$ cat src/rtl/seg7_scan_mux.sv
// Time-multiplexed 7-segment driver: scans DIGITS snapshotted BCD digits onto a
// shared segment bus, blanking the start of every slot and optionally leading zeros.
module seg7_scan_mux #(
  parameter int DIGITS    = 6,
  parameter int SCAN_DIV  = 2048,
  parameter int BLANK_CYC = 64
) (
  input  logic                  clk,
  input  logic                  reset,
  input  logic                  enable,
  input  logic [4*DIGITS-1:0]   bcd_in,
  input  logic [DIGITS-1:0]     dp_in,
  input  logic                  lz_blank,
  output logic [2:0]            seg7_sel,
  output logic [6:0]            seg7_out,
  output logic                  dpt_out,
  output logic                  frame_done
);

  localparam int PW = $clog2(SCAN_DIV);
  localparam logic [PW-1:0] PCNT_LAST = PW'(SCAN_DIV - 1);
  localparam logic [PW-1:0] GAP_LAST  = PW'((BLANK_CYC > 0) ? BLANK_CYC - 1 : 0);
  localparam logic [2:0]    IDX_LAST  = 3'(DIGITS - 1);

  typedef enum logic [1:0] {IDLE, GAP, SHOW} state_t;
  localparam state_t SLOT_START = (BLANK_CYC == 0) ? SHOW : GAP;

  state_t                state, state_nx;
  logic [PW-1:0]         pcnt, pcnt_nx;
  logic [2:0]            idx, idx_nx;
  logic [4*DIGITS-1:0]   snap_bcd, bcd_nx;
  logic [DIGITS-1:0]     snap_dp, dp_nx;
  logic                  snap_lz, lz_nx;
  logic                  done_nx;
  logic                  capture;

  always_ff @(posedge clk or negedge reset) begin
    if (!reset) begin
      state      <= IDLE;
      pcnt       <= '0;
      idx        <= '0;
      snap_bcd   <= '0;
      snap_dp    <= '0;
      snap_lz    <= 1'b0;
      frame_done <= 1'b0;
    end else begin
      state      <= state_nx;
      pcnt       <= pcnt_nx;
      idx        <= idx_nx;
      snap_bcd   <= bcd_nx;
      snap_dp    <= dp_nx;
      snap_lz    <= lz_nx;
      frame_done <= done_nx;
    end
  end

  always_comb begin
    state_nx = state;
    pcnt_nx  = pcnt;
    idx_nx   = idx;
    done_nx  = 1'b0;
    capture  = 1'b0;
    if (!enable) begin
      state_nx = IDLE;
      pcnt_nx  = '0;
      idx_nx   = '0;
    end else begin
      case (state)
        IDLE: begin
          state_nx = SLOT_START;
          pcnt_nx  = '0;
          idx_nx   = '0;
          capture  = 1'b1;
        end
        GAP: begin
          pcnt_nx = pcnt + PW'(1);
          if (pcnt == GAP_LAST) state_nx = SHOW;
        end
        SHOW: begin
          if (pcnt == PCNT_LAST) begin
            pcnt_nx  = '0;
            state_nx = SLOT_START;
            // Frame boundary: wrap and resample so a frame never mixes old and new digits.
            if (idx == IDX_LAST) begin
              idx_nx  = '0;
              done_nx = 1'b1;
              capture = 1'b1;
            end else begin
              idx_nx = idx + 3'd1;
            end
          end else begin
            pcnt_nx = pcnt + PW'(1);
          end
        end
        default: state_nx = IDLE;
      endcase
    end
    bcd_nx = capture ? bcd_in   : snap_bcd;
    dp_nx  = capture ? dp_in    : snap_dp;
    lz_nx  = capture ? lz_blank : snap_lz;
  end

  function automatic logic [6:0] decode(input logic [3:0] d);
    case (d)
      4'd0:    decode = 7'b1111110;
      4'd1:    decode = 7'b0110000;
      4'd2:    decode = 7'b1101101;
      4'd3:    decode = 7'b1111001;
      4'd4:    decode = 7'b0110011;
      4'd5:    decode = 7'b1011011;
      4'd6:    decode = 7'b1011111;
      4'd7:    decode = 7'b1110000;
      4'd8:    decode = 7'b1111111;
      4'd9:    decode = 7'b1111011;
      default: decode = 7'b0000000;
    endcase
  endfunction

  logic [3:0] cur_digit;
  logic       cur_dp;
  logic       lz_hit;
  logic       zero_run;

  // zero_run tracks "this digit and every higher digit are zero" walking down from the MSD.
  always_comb begin
    cur_digit = '0;
    cur_dp    = 1'b0;
    lz_hit    = 1'b0;
    zero_run  = snap_lz;
    for (int i = DIGITS - 1; i >= 0; i--) begin
      zero_run = zero_run & (snap_bcd[4*i +: 4] == 4'd0);
      if (idx == 3'(i)) begin
        cur_digit = snap_bcd[4*i +: 4];
        cur_dp    = snap_dp[i];
        lz_hit    = zero_run && (i != 0);
      end
    end
  end

  assign seg7_sel = IDX_LAST - idx;
  assign seg7_out = (state == SHOW && !lz_hit) ? decode(cur_digit) : 7'b0000000;
  assign dpt_out  = (state == SHOW) && cur_dp;

endmodule
$ cat config.mk
export PLATFORM = asap7
export DESIGN_NAME = seg7_scan_mux
export DESIGN_NICKNAME = d
export VERILOG_FILES = /design/src/rtl/seg7_scan_mux.sv
export SDC_FILE = /design/constraint.sdc
export NUM_CORES = 1
export LEC_CHECK = 0
export BUFFER_PORTS_ARGS = -buffer_cell BUFx2_ASAP7_75t_R
export CORE_MARGIN = 1
export CORE_UTILIZATION = 50
export CORNER = WC
export CTS_CLUSTER_DIAMETER = 30
export DETAILED_ROUTE_END_ITERATION = 10
export PLACE_DENSITY = 0.74
export SETUP_SLACK_MARGIN = 20.0
export SLEW_MARGIN = 15
export SYNTH_ARGS = -nofsm -noshare
export SYNTH_HDL_FRONTEND = slang
export SYNTH_SLANG_ARGS = --single-unit
$ cat constraint.sdc
# times in ps, capacitances in fF
create_clock -name clk -period 670 [get_ports clk]
set_input_delay 134 -clock clk [delete_from_list [all_inputs] [get_ports clk]]
set_output_delay 134 -clock clk [all_outputs]
set_load 1 [all_outputs]
== Word level (Yosys, flattened, before mapping) ==
Memory sizes are Yosys's and may differ from the RTL's.
Index checks and enable logic that the tools add are counted.
Storage, ports and cells
  memory bits (read-only): 112
  word-level logic and storage cells: 77
  flip-flop bits (word level): 48
  output and inout bits: 12
  memories: 1
  input port bits: 34
Operators by class
  mux-type cells: 36
  equal/unequal tests: 13
  reductions and logical operators: 12
  $add $sub $neg: 3
  bitwise gates (word level): 5
Memory list
  (name not given): depth 16, width 7, rd ports 1, clocked after memory_dff 0, wr ports 0, RTL line 104  | case (d)
Operator list (count)
  one-hot mux 11 bit (3 select lines): 1
  2-to-1 mux 4 bit: 6
  2-to-1 mux 11 bit: 2
  zero test 4 bit: 5
  2-to-1 mux 1 bit: 17
  adder 11 x 1 -> 11 bit, second input constant: 1
  == test 11 bit, second input constant: 1
  == test 11 x 6 -> 1 bit, second input constant: 1
  2-to-1 mux 3 bit: 3
  2-to-1 mux 7 bit: 1
  == test 3 x 2 -> 1 bit, second input constant: 2
  == test 3 bit, second input constant: 2
  2-to-1 mux 2 bit: 3
  != test 3 bit, second input constant: 2
  one-hot mux 2 bit (3 select lines): 1
  one-hot mux 3 bit (2 select lines): 1
  AND 1 bit: 5
  != test 4 x 1 -> 1 bit, second input constant: 1
  AND reduction 2 bit: 2
  adder 3 x 1 -> 3 bit, second input constant: 1
  == test 3 x 1 -> 1 bit, second input constant: 1
  zero test 3 bit: 1
  != test 3 x 1 -> 1 bit, second input constant: 1
  subtractor 3 bit, first input constant: 1
  6 further kinds: 7

== Longest topological paths before layout ==
Gate-level depths: netlist (run 1).
  depth in word-level cells: 11
  depth in mapped cells: 9
  mapped depth without buffers: 7

== Least setup slack after synthesis (run 1) ==
OpenSTA, ideal clock, no wires.
  path kind: register to output
  from: reg idx[1]
  to: out seg7_out[3]
  cell stages (with the launch flop): 9
  setup slack: 61.2 ps
  required time: 536.0 ps
  arrival: 474.8 ps
  path buffers: 2
  path through: DFFASRHQNx1 BUFx6f OR4x1 OA211x2 AND2x2 OR3x1 OA21x2 OA211x2 BUFx6f
On the way
  longest elaborated chain between the ends: 10
  elaborated cells on any way between the ends: 22
  classes of those cells: eq/ne: 5; mux: 13; reduce/logical: 3; memory: 1
Ends and longest elaborated chain
  start, declared: RTL line 30  | logic [2:0] idx, idx_nx;
  start signal, assigned: RTL line 49  | idx <= idx_nx;
  parallel branches: the longest is 9 deep, another holds memory (16 x 7 bit)
  2-to-1 mux 7 bit *: RTL line 141  | assign seg7_out = (state == SHOW && !lz_hit) ? decode(cur_digit) : 7'b0000000;
  end, declared: RTL line 15  | output logic [6:0] seg7_out,
Mark *: on every way between the ends.

== Final worst setup path (run 1) ==
Ends and elaborated chain as after synthesis.

==> reports/metrics.yaml, run 1 <==
sta:
  finalClockSkew_ps: 11.9
  setup_slack_ps: -54.8
  finalSetupTns_ps: -304
  timing.hold.ws_ps: 58.3
  grt_setup_unrepaired: "true"
  max_freq_ghz: 1.38
  period_needed_ps: 725
  finalHoldViolCount: 0
  drv_slew: 0
  finalCritPeriodShare_pct: 108
  setup-violations-final: 7
  tightest_slew_ps: 191
  relSlewSlack_pct: 40.4
cts:
  clk_path_buf_depth: 2
  clkTransAtPathRegs_ps: 72
  cts_tree: "built"
  cts_num_sinks: 48
  cts_htree_levels: 2
  root_buffer: "BUFx2"
  clock_latency_ps: 88
  cts_buffers: 5
setup_path:
  cp.required_ps: 536
  crit_path_start: "idx[1]"
  worst-path-max-fanout: 6
  ff2ff_setup_slack_ps: 93
  reg2reg_depth: 7
  crit_path_end_kind: "primary output"
  cp_data_arrival_time_ps: 591
  endpoint: "seg7_out[3]"
  start_kind: "flip-flop"
  crit-reg2reg-capture: "snap_lz"
  worstSetupPathType: "flip-flop to primary output"
  r2r-start: "pcnt[2]"
power:
  power.leakage_nw: 501
  total_power_uw: 129
  cellPowerDensity_nw_per_um2: 2670
  max-vdd-ir-drop_v: 0.00104
final_layout:
  final_common_cell: "BUFx2"
  areaGrowthSynthToFinish_pct: 18.2
  fin_util_pct: 60.5
  final_area_um2: 48.3
  final_cell_mix: "54 x BUFx2, 48 x DFFASRHQNx1, 48 x TIEHIx1"
  diodes: 0
  layout-drive-gt1-share_pct: 40.2
  nets: 416
  final_cells: 449
placed_design:
  dpl-instance-area_um2: 46.3
  portBuffers: 45
  post-place-cells: 429
  gp_congestion: 0.539
  dp_hpwl_um: 553
  dp_slack_ps: 22.6
global_routing:
  grt_pass1_wl_um: 1230
  grt_pass1_vias: 2669
  overflow: 0
  grt_usage_pct: 7.66
  grt_max_degree: 40
yosys:
  yosysWarnings: 1
  ys_types: 35
  synthTopCellsByArea: "DFFASRHQNx1 45%, AO21x2 7.0%, NOR2x1 6.6%, AO21x1 3.9%, AND3x1 3.6%"
  syn_inst: 283
  synth_area_um2: 40.9
  ys.flop_type: "DFFASRHQNx1"
  synth_area_leader_cell: "DFFASRHQNx1"
  yosysTopAreaCellShare_pct: 44.5
  seq_area_frac_synth_pct: 44.5
  ys_ff_latch: 48
  synth.avg_cell_area_um2: 0.144
  synthArstFlopShare_pct: 100
outcome:
  status: "complete, but fails checks"
  violations: "setup timing"
min_path:
  hp-class: "input port to async pin"
route:
  first_iter_violations: 110
  num_vias: 2853
  ant_nets: 0
  drt-total-wl_um: 746
  drt_first_pass_iters: 4
  wl_m4_um: 73
  drc: 0
  wl_m3_um: 362
  wl_m2_um: 285
  routedWlPerCell_um: 1.66
  via_per_inst: 6.35
  top_layer: "M5"
die:
  core_area_um2: 79.9
  start_util_pct: 51.2
  die-area_um2: 122
  chipHeight_um: 11.0
  io_pins: 46
  rows: 33
  die_x_um: 11.0
job:
  drv_cap: 0
-- worst max-delay path, cell delays in order (launching register included) --
cell         delay [ps]
DFFASRHQNx1         130
BUFx3                43
AND2x2               30
AO21x1               34
OA211x2              49
AO21x2               50
OR3x1                52
OA21x2               29
OA211x2              54
BUFx3                30
-- worst min path at each step --
| stage | startpoint | endpoint | slack, ps | cells past startpoint |
|---|---|---|---|---|
| after floorplan | pcnt[5] | pcnt[5] | 99 | 2 |
| after global placement | pcnt[5] | pcnt[5] | 104 | 2 |
| after detailed placement | pcnt[5] | pcnt[5] | 104 | 2 |
| after CTS | reset | snap_bcd[13] | 59 | 1 |
| after global routing | reset | snap_bcd[12] | 53 | 1 |
| final | reset | snap_bcd[12] | 58 | 1 |
-- Yosys cell counts (all sizes together), types with 2 or more instances --
cell type,number
OR2,6
NOR2,32
DFFASRHQN,48
XNOR2,4
AND5,6
NAND2,13
OAI21,6
AND3,17
AND4,3
OA211,10
AND2,14
OR3,13
INV,21
OR4,3
XOR2,3
AOI21,2
BUF,19
AO21,46
OA21,10
-- state kept, by name, summed over array words and instances (netlist names) --
name	cells
snap_dp	6
state	2
snap_bcd	24
pcnt	11
snap_lz	1
frame_done	1
idx	3
-- power by group --
group          leakage, nW  switching (mW)  internal, mW
clock network         14.4          0.0222        0.0159
registers              104         0.00578        0.0544
logic                  382          0.0132        0.0170
-- cells by family (layout without fill, tap and decap cells) --
group                  after synthesis  count (layout)  share of synthesized area (%)
flip-flops                          48              48                           44.5
other                                1              48                          0.107
AO/OA/AOI/OAI                       79              79                           20.3
buffers and inverters               40              93                           8.24
XOR/XNOR                             7               7                           2.75
AND/OR/NAND/NOR                    108             108                           24.1
-- area by class of cell --
type	count	area, um2
repair buffers	64	4.94
tie cells	48	2.10
fillers	432	31.5
inverters	21	0.977
clock buffers	7	0.744
well taps	66	1.92
multi-input cells	194	19.3
flip-flops and latches	48	18.2
clock inverters	1	0.117
-- layer usage --
layer,vias to the layer above,GRT usage (%)
M4,30,2.66
M6,0,0
M3,158,14.7
M1,1117,-
M5,0,2.12
M7,-,0
M2,1548,18.2
-- repair_timing --
item | in CTS | in global routing
gates resized for setup | 10 | 0
hold buffers | 0 | 0
setup buffers | 7 | 5
endpoints found under the setup margin | 7 | 7
pin swaps | 4 | 0
Note: power is estimated with default switching activity, not from simulation.
==> inputs of run 2 (changes only) <==
--- a/config.mk
+++ b/config.mk
@@ -12,6 +12,7 @@
 export CTS_CLUSTER_DIAMETER = 30
 export DETAILED_ROUTE_END_ITERATION = 10
 export PLACE_DENSITY = 0.74
+export RECOVER_POWER = 100
 export SETUP_SLACK_MARGIN = 20.0
 export SLEW_MARGIN = 15
 export SYNTH_ARGS = -nofsm -noshare
==> run 2 against run 1 <==
The flow still finishes with violations (setup timing); die area unchanged; sequential power is essentially flat; total power is essentially flat; clock skew grew 0.14 ps; design area fell by 0.12%.
==> reports/metrics.yaml, run 2 (synthesis results as in run 1) <==
placed_design:
  gp_congestion: 0.539  # unchanged
  dp_hpwl_um: 553  # unchanged
  portBuffers: 45  # unchanged
route:
  num_vias: 2836  # was 2853
  first_iter_violations: 114  # was 110
  wl_m3_um: 363  # was 362 um
  drt_first_pass_iters: 3  # was 4
  drt-total-wl_um: 746  # unchanged
  wl_m2_um: 285  # unchanged
  wl_m4_um: 73  # unchanged
  routedWlPerCell_um: 1.66  # unchanged
  ant_nets: 0  # unchanged
  drc: 0  # unchanged
  via_per_inst: 6.32  # was 6.35
die:
  chipHeight_um: 11.0  # unchanged
  io_pins: 46  # unchanged
  start_util_pct: 51.2  # unchanged
  die-area_um2: 122  # unchanged
  core_area_um2: 79.9  # unchanged
  die_x_um: 11.0  # unchanged
  rows: 33  # unchanged
power:
  power.leakage_nw: 500  # was 501 nW
  total_power_uw: 129  # about the same
  cellPowerDensity_nw_per_um2: 2670  # about the same
  max-vdd-ir-drop_v: 0.00104  # about the same
setup_path:
  worst-path-max-fanout: 6  # unchanged
  cp_data_arrival_time_ps: 591  # about the same
  worstSetupPathType: "flip-flop to primary output"  # unchanged
  critPathSlowestCell: "DFFASRHQNx1"  # unchanged
  path_cells: "BUFx3 > AND2x2 > AO21x1 > OA211x2 > AO21x2 > OR3x1 > OA21x2 > OA211x2 > BUFx3"  # unchanged
  crit_path_end_kind: "primary output"  # unchanged
  cpPeakStageDelay_ps: 130  # about the same
  cp.required_ps: 536  # about the same
  start_kind: "flip-flop"  # unchanged
global_routing:
  grt_pass1_vias: 2669  # unchanged
  grt_usage_pct: 7.66  # unchanged
  overflow: 0  # unchanged
  grt_max_degree: 40  # unchanged
  grt_pass1_wl_um: 1230  # unchanged
sta:
  drv_slew: 0  # unchanged
  finalHoldViolCount: 0  # unchanged
  setup_slack_ps: -54.8  # about the same
  max_freq_ghz: 1.38  # about the same
  grt_setup_unrepaired: "true"  # unchanged
  finalCritPeriodShare_pct: 108  # about the same
  relSlewSlack_pct: 40.2  # was 40.4%
  tightest_slew_ps: 191  # about the same
  period_needed_ps: 725  # about the same
  finalClockSkew_ps: 12.0  # was 11.9 ps
  setup-violations-final: 7  # unchanged
final_layout:
  diodes: 0  # unchanged
  final_cell_mix: "54 x BUFx2, 48 x DFFASRHQNx1, 48 x TIEHIx1"  # unchanged
  nets: 416  # unchanged
  final_common_cell: "BUFx2"  # unchanged
  largest-register: "snap_bcd"  # unchanged
  layout-drive-gt1-share_pct: 39.9  # was 40.2%
  largest_reg_flops: 24  # unchanged
  top_regs: "snap_bcd (24), pcnt (11), snap_dp (6)"  # unchanged
  areaGrowthSynthToFinish_pct: 18.1  # was 18.2%
  fin_util_pct: 60.4  # was 60.5%
cts:
  clkTransAtPathRegs_ps: 72  # about the same
  cts_tree: "built"  # unchanged
  root_buffer: "BUFx2"  # unchanged
  clk_path_buf_depth: 2  # unchanged
  cts_htree_levels: 2  # unchanged
  cts_num_sinks: 48  # unchanged
  cts_buffers: 5  # unchanged
  clock_latency_ps: 89  # was 88 ps
min_path:
  hp-class: "input port to async pin"  # unchanged
job:
  drv_cap: 0  # unchanged
outcome:
  violations: "setup timing"  # unchanged
  status: "complete, but fails checks"  # unchanged
-- run 2: path summary, 6_finish.rpt --
kind	slack, ps	to	cells after the start	start
max in group asynchronous	439	snap_bcd[19]	2	reset
setup / recovery	-55	seg7_out[3]	9	idx[1]
min in group clk	65	snap_bcd[23]	2	bcd_in[23]
hold reg to reg	101	pcnt[5]	2	pcnt[5]
setup reg to reg	73	snap_lz	7	pcnt[2]
hold / removal	58	snap_bcd[12]	1	reset
-- run 2: repair_timing --
item,in CTS,in global routing
hold buffers,0,0
setup buffers,7,5
gates resized for setup,10,0
endpoints found under the setup margin,7,7
pin swaps,4,0
-- run 2: report_power, final --
group          leakage [nW]  internal [mW]  switching, mW
registers               104         0.0544        0.00575
clock network          14.4         0.0159         0.0223
logic                   382         0.0170         0.0132
total                   500         0.0873         0.0412
-- run 2: final cells by class --
| type | count | area [um2] |
|---|---|---|
| fill | 433 | 31.6 |
| clock inverter | 1 | 0.117 |
| sequential | 48 | 18.2 |
| tap | 66 | 1.92 |
| timing repair buffer | 64 | 4.94 |
| inverter | 21 | 0.977 |
| multi-input combinational | 194 | 19.3 |
| clock buffer | 7 | 0.744 |
| tie | 48 | 2.10 |
-- run 2: critical path, delay by kind of cell, from the launching register on --
family / cells / cell delay [ps]
flops: 1 / 130
compound gates: 5 / 217
simple gates: 2 / 82
buf+inv: 2 / 73
-- run 2: per-layer routing --
layer / vias up / global-route usage (%) / part of all wire, %
M1: 1117 / - / -
M6: 0 / 0 / 0
M7: - / 0 / 0
M5: 0 / 2.12 / 3.2
M2: 1540 / 18.2 / 38
M4: 28 / 2.66 / 9.8
M3: 151 / 14.7 / 49
-- run 2: per-stage QoR --
stage                     hold slack (ps)  TNS, ps  std cells  worst slack [ps]  area (um2)
after global placement                104        0        429              30.7        46.3
final                                57.7     -304        449             -54.8        48.3
after floorplan                      99.4        0        330              61.2        42.9
after global routing                 53.4     -445        449             -75.5        48.3
after detailed placement              104        0        429              22.6        46.3
after CTS                            59.1     -229        444             -54.6        47.9
==> inputs of run 3 (changes only) <==
--- a/config.mk
+++ b/config.mk
@@ -7,11 +7,11 @@
 export LEC_CHECK = 0
 export BUFFER_PORTS_ARGS = -buffer_cell BUFx2_ASAP7_75t_R
 export CORE_MARGIN = 1
-export CORE_UTILIZATION = 50
+export CORE_UTILIZATION = 55
 export CORNER = WC
 export CTS_CLUSTER_DIAMETER = 30
 export DETAILED_ROUTE_END_ITERATION = 10
-export PLACE_DENSITY = 0.74
+export PLACE_DENSITY = 0.79
 export RECOVER_POWER = 100
 export SETUP_SLACK_MARGIN = 20.0
 export SLEW_MARGIN = 15
==> run 3 against run 2 <==
The run still ends with setup timing unresolved; first-iteration DRC count down 9.6%; critical path depth down 1; critical endpoint unchanged; non-clock buffer count decreased by 2; largest cell class unchanged; clock power is 5% higher; combinational power is essentially flat; setup slack improved by 22 ps; total power rose by 1.6%; clock-buffer cell count increased by 1; largest power group unchanged.
==> reports/metrics.yaml, run 3 (synthesis results as in run 1) <==
setup_path:
  path_cells: "BUFx6f > OR3x1 > OA211x2 > AO21x2 > AND2x4 > OA21x2 > OA211x2 > BUFx3"  # was BUFx3 > AND2x2 > AO21x1 > OA211x2 > AO21x2 > OR3x1 > OA21x2 > OA211x2 > BUFx3
  start_kind: "flip-flop"  # unchanged
  worst-path-max-fanout: 12  # was 6
  worstSetupPathType: "flip-flop to primary output"  # unchanged
  reg2reg_depth: 8  # was 7
  cpPeakStageDelay_ps: 124  # was 130 ps
  crit_path_end_kind: "primary output"  # unchanged
  crit_top_cell: "OA211x2"
  cp.required_ps: 536  # about the same
  crit_family: "compound AO/OA/AOI/OAI gates"  # unchanged
  r2r-start: "pcnt[2]"  # unchanged
  cp_data_arrival_time_ps: 568  # was 591 ps
  critPathSlowestCell: "DFFASRHQNx1"  # unchanged
  crit_buf_inv: 2  # unchanged
  ff2ff_setup_slack_ps: 60  # was 73 ps
  crit-reg2reg-capture: "snap_bcd[0]"  # was snap_lz
outcome:
  violations: "setup timing"  # unchanged
  status: "complete, but fails checks"  # unchanged
global_routing:
  grt_max_degree: 47  # was 40
  grt_pass1_vias: 2730  # was 2669
  overflow: 0  # unchanged
  grt_pass1_wl_um: 1230  # about the same
  grt_usage_pct: 8.39  # was 7.66%
cts:
  clock_latency_ps: 86  # was 89 ps
  cts_hold_buf: 0  # unchanged
  cts_tree: "built"  # unchanged
  cts_buffers: 5  # unchanged
  clkTransAtPathRegs_ps: 62  # was 72 ps
  root_buffer: "BUFx2"  # unchanged
  cts_htree_levels: 2  # unchanged
  clk_path_buf_depth: 2  # unchanged
  cts_num_sinks: 48  # unchanged
placed_design:
  portBuffers: 45  # unchanged
  dpl-instance-area_um2: 46.3  # about the same
  gp_congestion: 0.534  # was 0.539
  dp_slack_ps: 35.8  # was 22.6 ps
  post-place-cells: 425  # was 429
  dp_hpwl_um: 561  # was 553 um
sta:
  setup_slack_ps: -32.5  # was -54.8 ps
  timing.hold.ws_ps: 67.5  # was 57.7 ps
  max_freq_ghz: 1.42  # was 1.38 GHz
  grt_setup_unrepaired: "true"  # unchanged
  finalHoldViolCount: 0  # unchanged
  tightest_slew_ps: 221  # was 191 ps
  relSlewSlack_pct: 31.0  # was 40.2%
  setup-violations-final: 7  # unchanged
  finalClockSkew_ps: 10.5  # was 12.0 ps
  drv_slew: 0  # unchanged
  finalCritPeriodShare_pct: 105  # was 108%
  period_needed_ps: 702  # was 725 ps
final_layout:
  largest-register: "snap_bcd"  # unchanged
  layout-drive-gt1-share_pct: 39.8  # was 39.9%
  final_area_um2: 48.2  # was 48.3 um2
  areaGrowthSynthToFinish_pct: 18.0  # was 18.1%
  top_regs: "snap_bcd (24), pcnt (11), snap_dp (6)"  # unchanged
  final_cells: 444  # was 449
  final_common_cell: "BUFx2"  # unchanged
  final_cell_mix: "54 x BUFx2, 48 x DFFASRHQNx1, 48 x TIEHIx1"  # unchanged
  largest_reg_flops: 24  # unchanged
  nets: 415  # was 416
  diodes: 0  # unchanged
route:
  num_vias: 2914  # was 2836
  drc: 0  # unchanged
  drt-total-wl_um: 747  # was 746 um
  routedWlPerCell_um: 1.68  # was 1.66 um
  wl_m2_um: 285  # unchanged
  wl_m4_um: 77  # was 73 um
  drt_first_pass_iters: 3  # unchanged
  via_per_inst: 6.56  # was 6.32
  first_iter_violations: 103  # was 114
  ant_nets: 0  # unchanged
  wl_m3_um: 356  # was 363 um
die:
  die-area_um2: 113  # was 122 um2
  io_pins: 46  # unchanged
  core_area_um2: 71.9  # was 79.9 um2
  start_util_pct: 56.9  # was 51.2%
  chipHeight_um: 10.6  # was 11.0 um
  rows: 31  # was 33
  die_x_um: 10.6  # was 11.0 um
power:
  power.leakage_nw: 501  # was 500 nW
  cellPowerDensity_nw_per_um2: 2720  # was 2670 nW/um2
  max-vdd-ir-drop_v: 0.00120  # was 0.00104 V
min_path:
  hp-class: "input port to async pin"  # unchanged
job:
  drv_cap: 0  # unchanged
## run 3: cell types whose count changed in the layout (fill, tap and decap cells not counted)
cell / change
INVx4: +1
INVx2: +1
BUFx3: -4
INVx6: -1
INVx3: -1
BUFx6f: +1
BUFx10: +1
BUFx4f: +1
## run 3: layout make-up
type,count,area (um2)
Clock buffer,8,0.948
Fill cell,400,23.6
Inverter,21,0.991
Multi-Input combinational cell,194,19.3
Sequential cell,48,18.2
Tap cell,62,1.81
Tie cell,48,2.10
Timing Repair Buffer,62,4.86
Timing Repair inverter,1,0.0583
## run 3: worst max path at each step
stage | start | endpoint | slack (ps) | cells past startpoint
finish | idx[2] | seg7_out[3] | -32 | 8
detailed placement | idx[1] | seg7_out[3] | 36 | 9
floorplan | idx[1] | seg7_out[3] | 61 | 8
global route | idx[1] | seg7_out[3] | -48 | 9
CTS | idx[1] | seg7_out[3] | -31 | 9
global placement | idx[1] | seg7_out[3] | 44 | 9
## run 3: power breakdown
group | switching [mW] | internal, mW
clock network | 0.0203 | 0.0198
logic | 0.0132 | 0.0171
registers | 0.00581 | 0.0544
total | 0.0393 | 0.0913
## run 3: through the flow
stage               power [mW]  utilization, %  setup TNS (ps)
floorplan               0.0855               -               0
global placement        0.0904            64.4               0
detailed placement      0.0906            64.4               0
CTS                      0.131            67.1           -97.3
global route             0.135            67.1            -235
finish                   0.131            67.1            -115
## run 3: routing by layer
metal	GRT usage, %	share of wire (%)	vias to the layer above
M7	0	0	-
M6	0	0	0
M2	19.8	38	1585
M5	2.57	3.6	0
M1	-	-	1115
M4	2.79	10	26
M3	16.0	48	188
## run 3: what timing repair did
item,CTS,global route
endpoints found under the setup margin,7,7
cloned,1,0
setup buffers,9,1
pin swaps,4,0
resized for setup,11,0
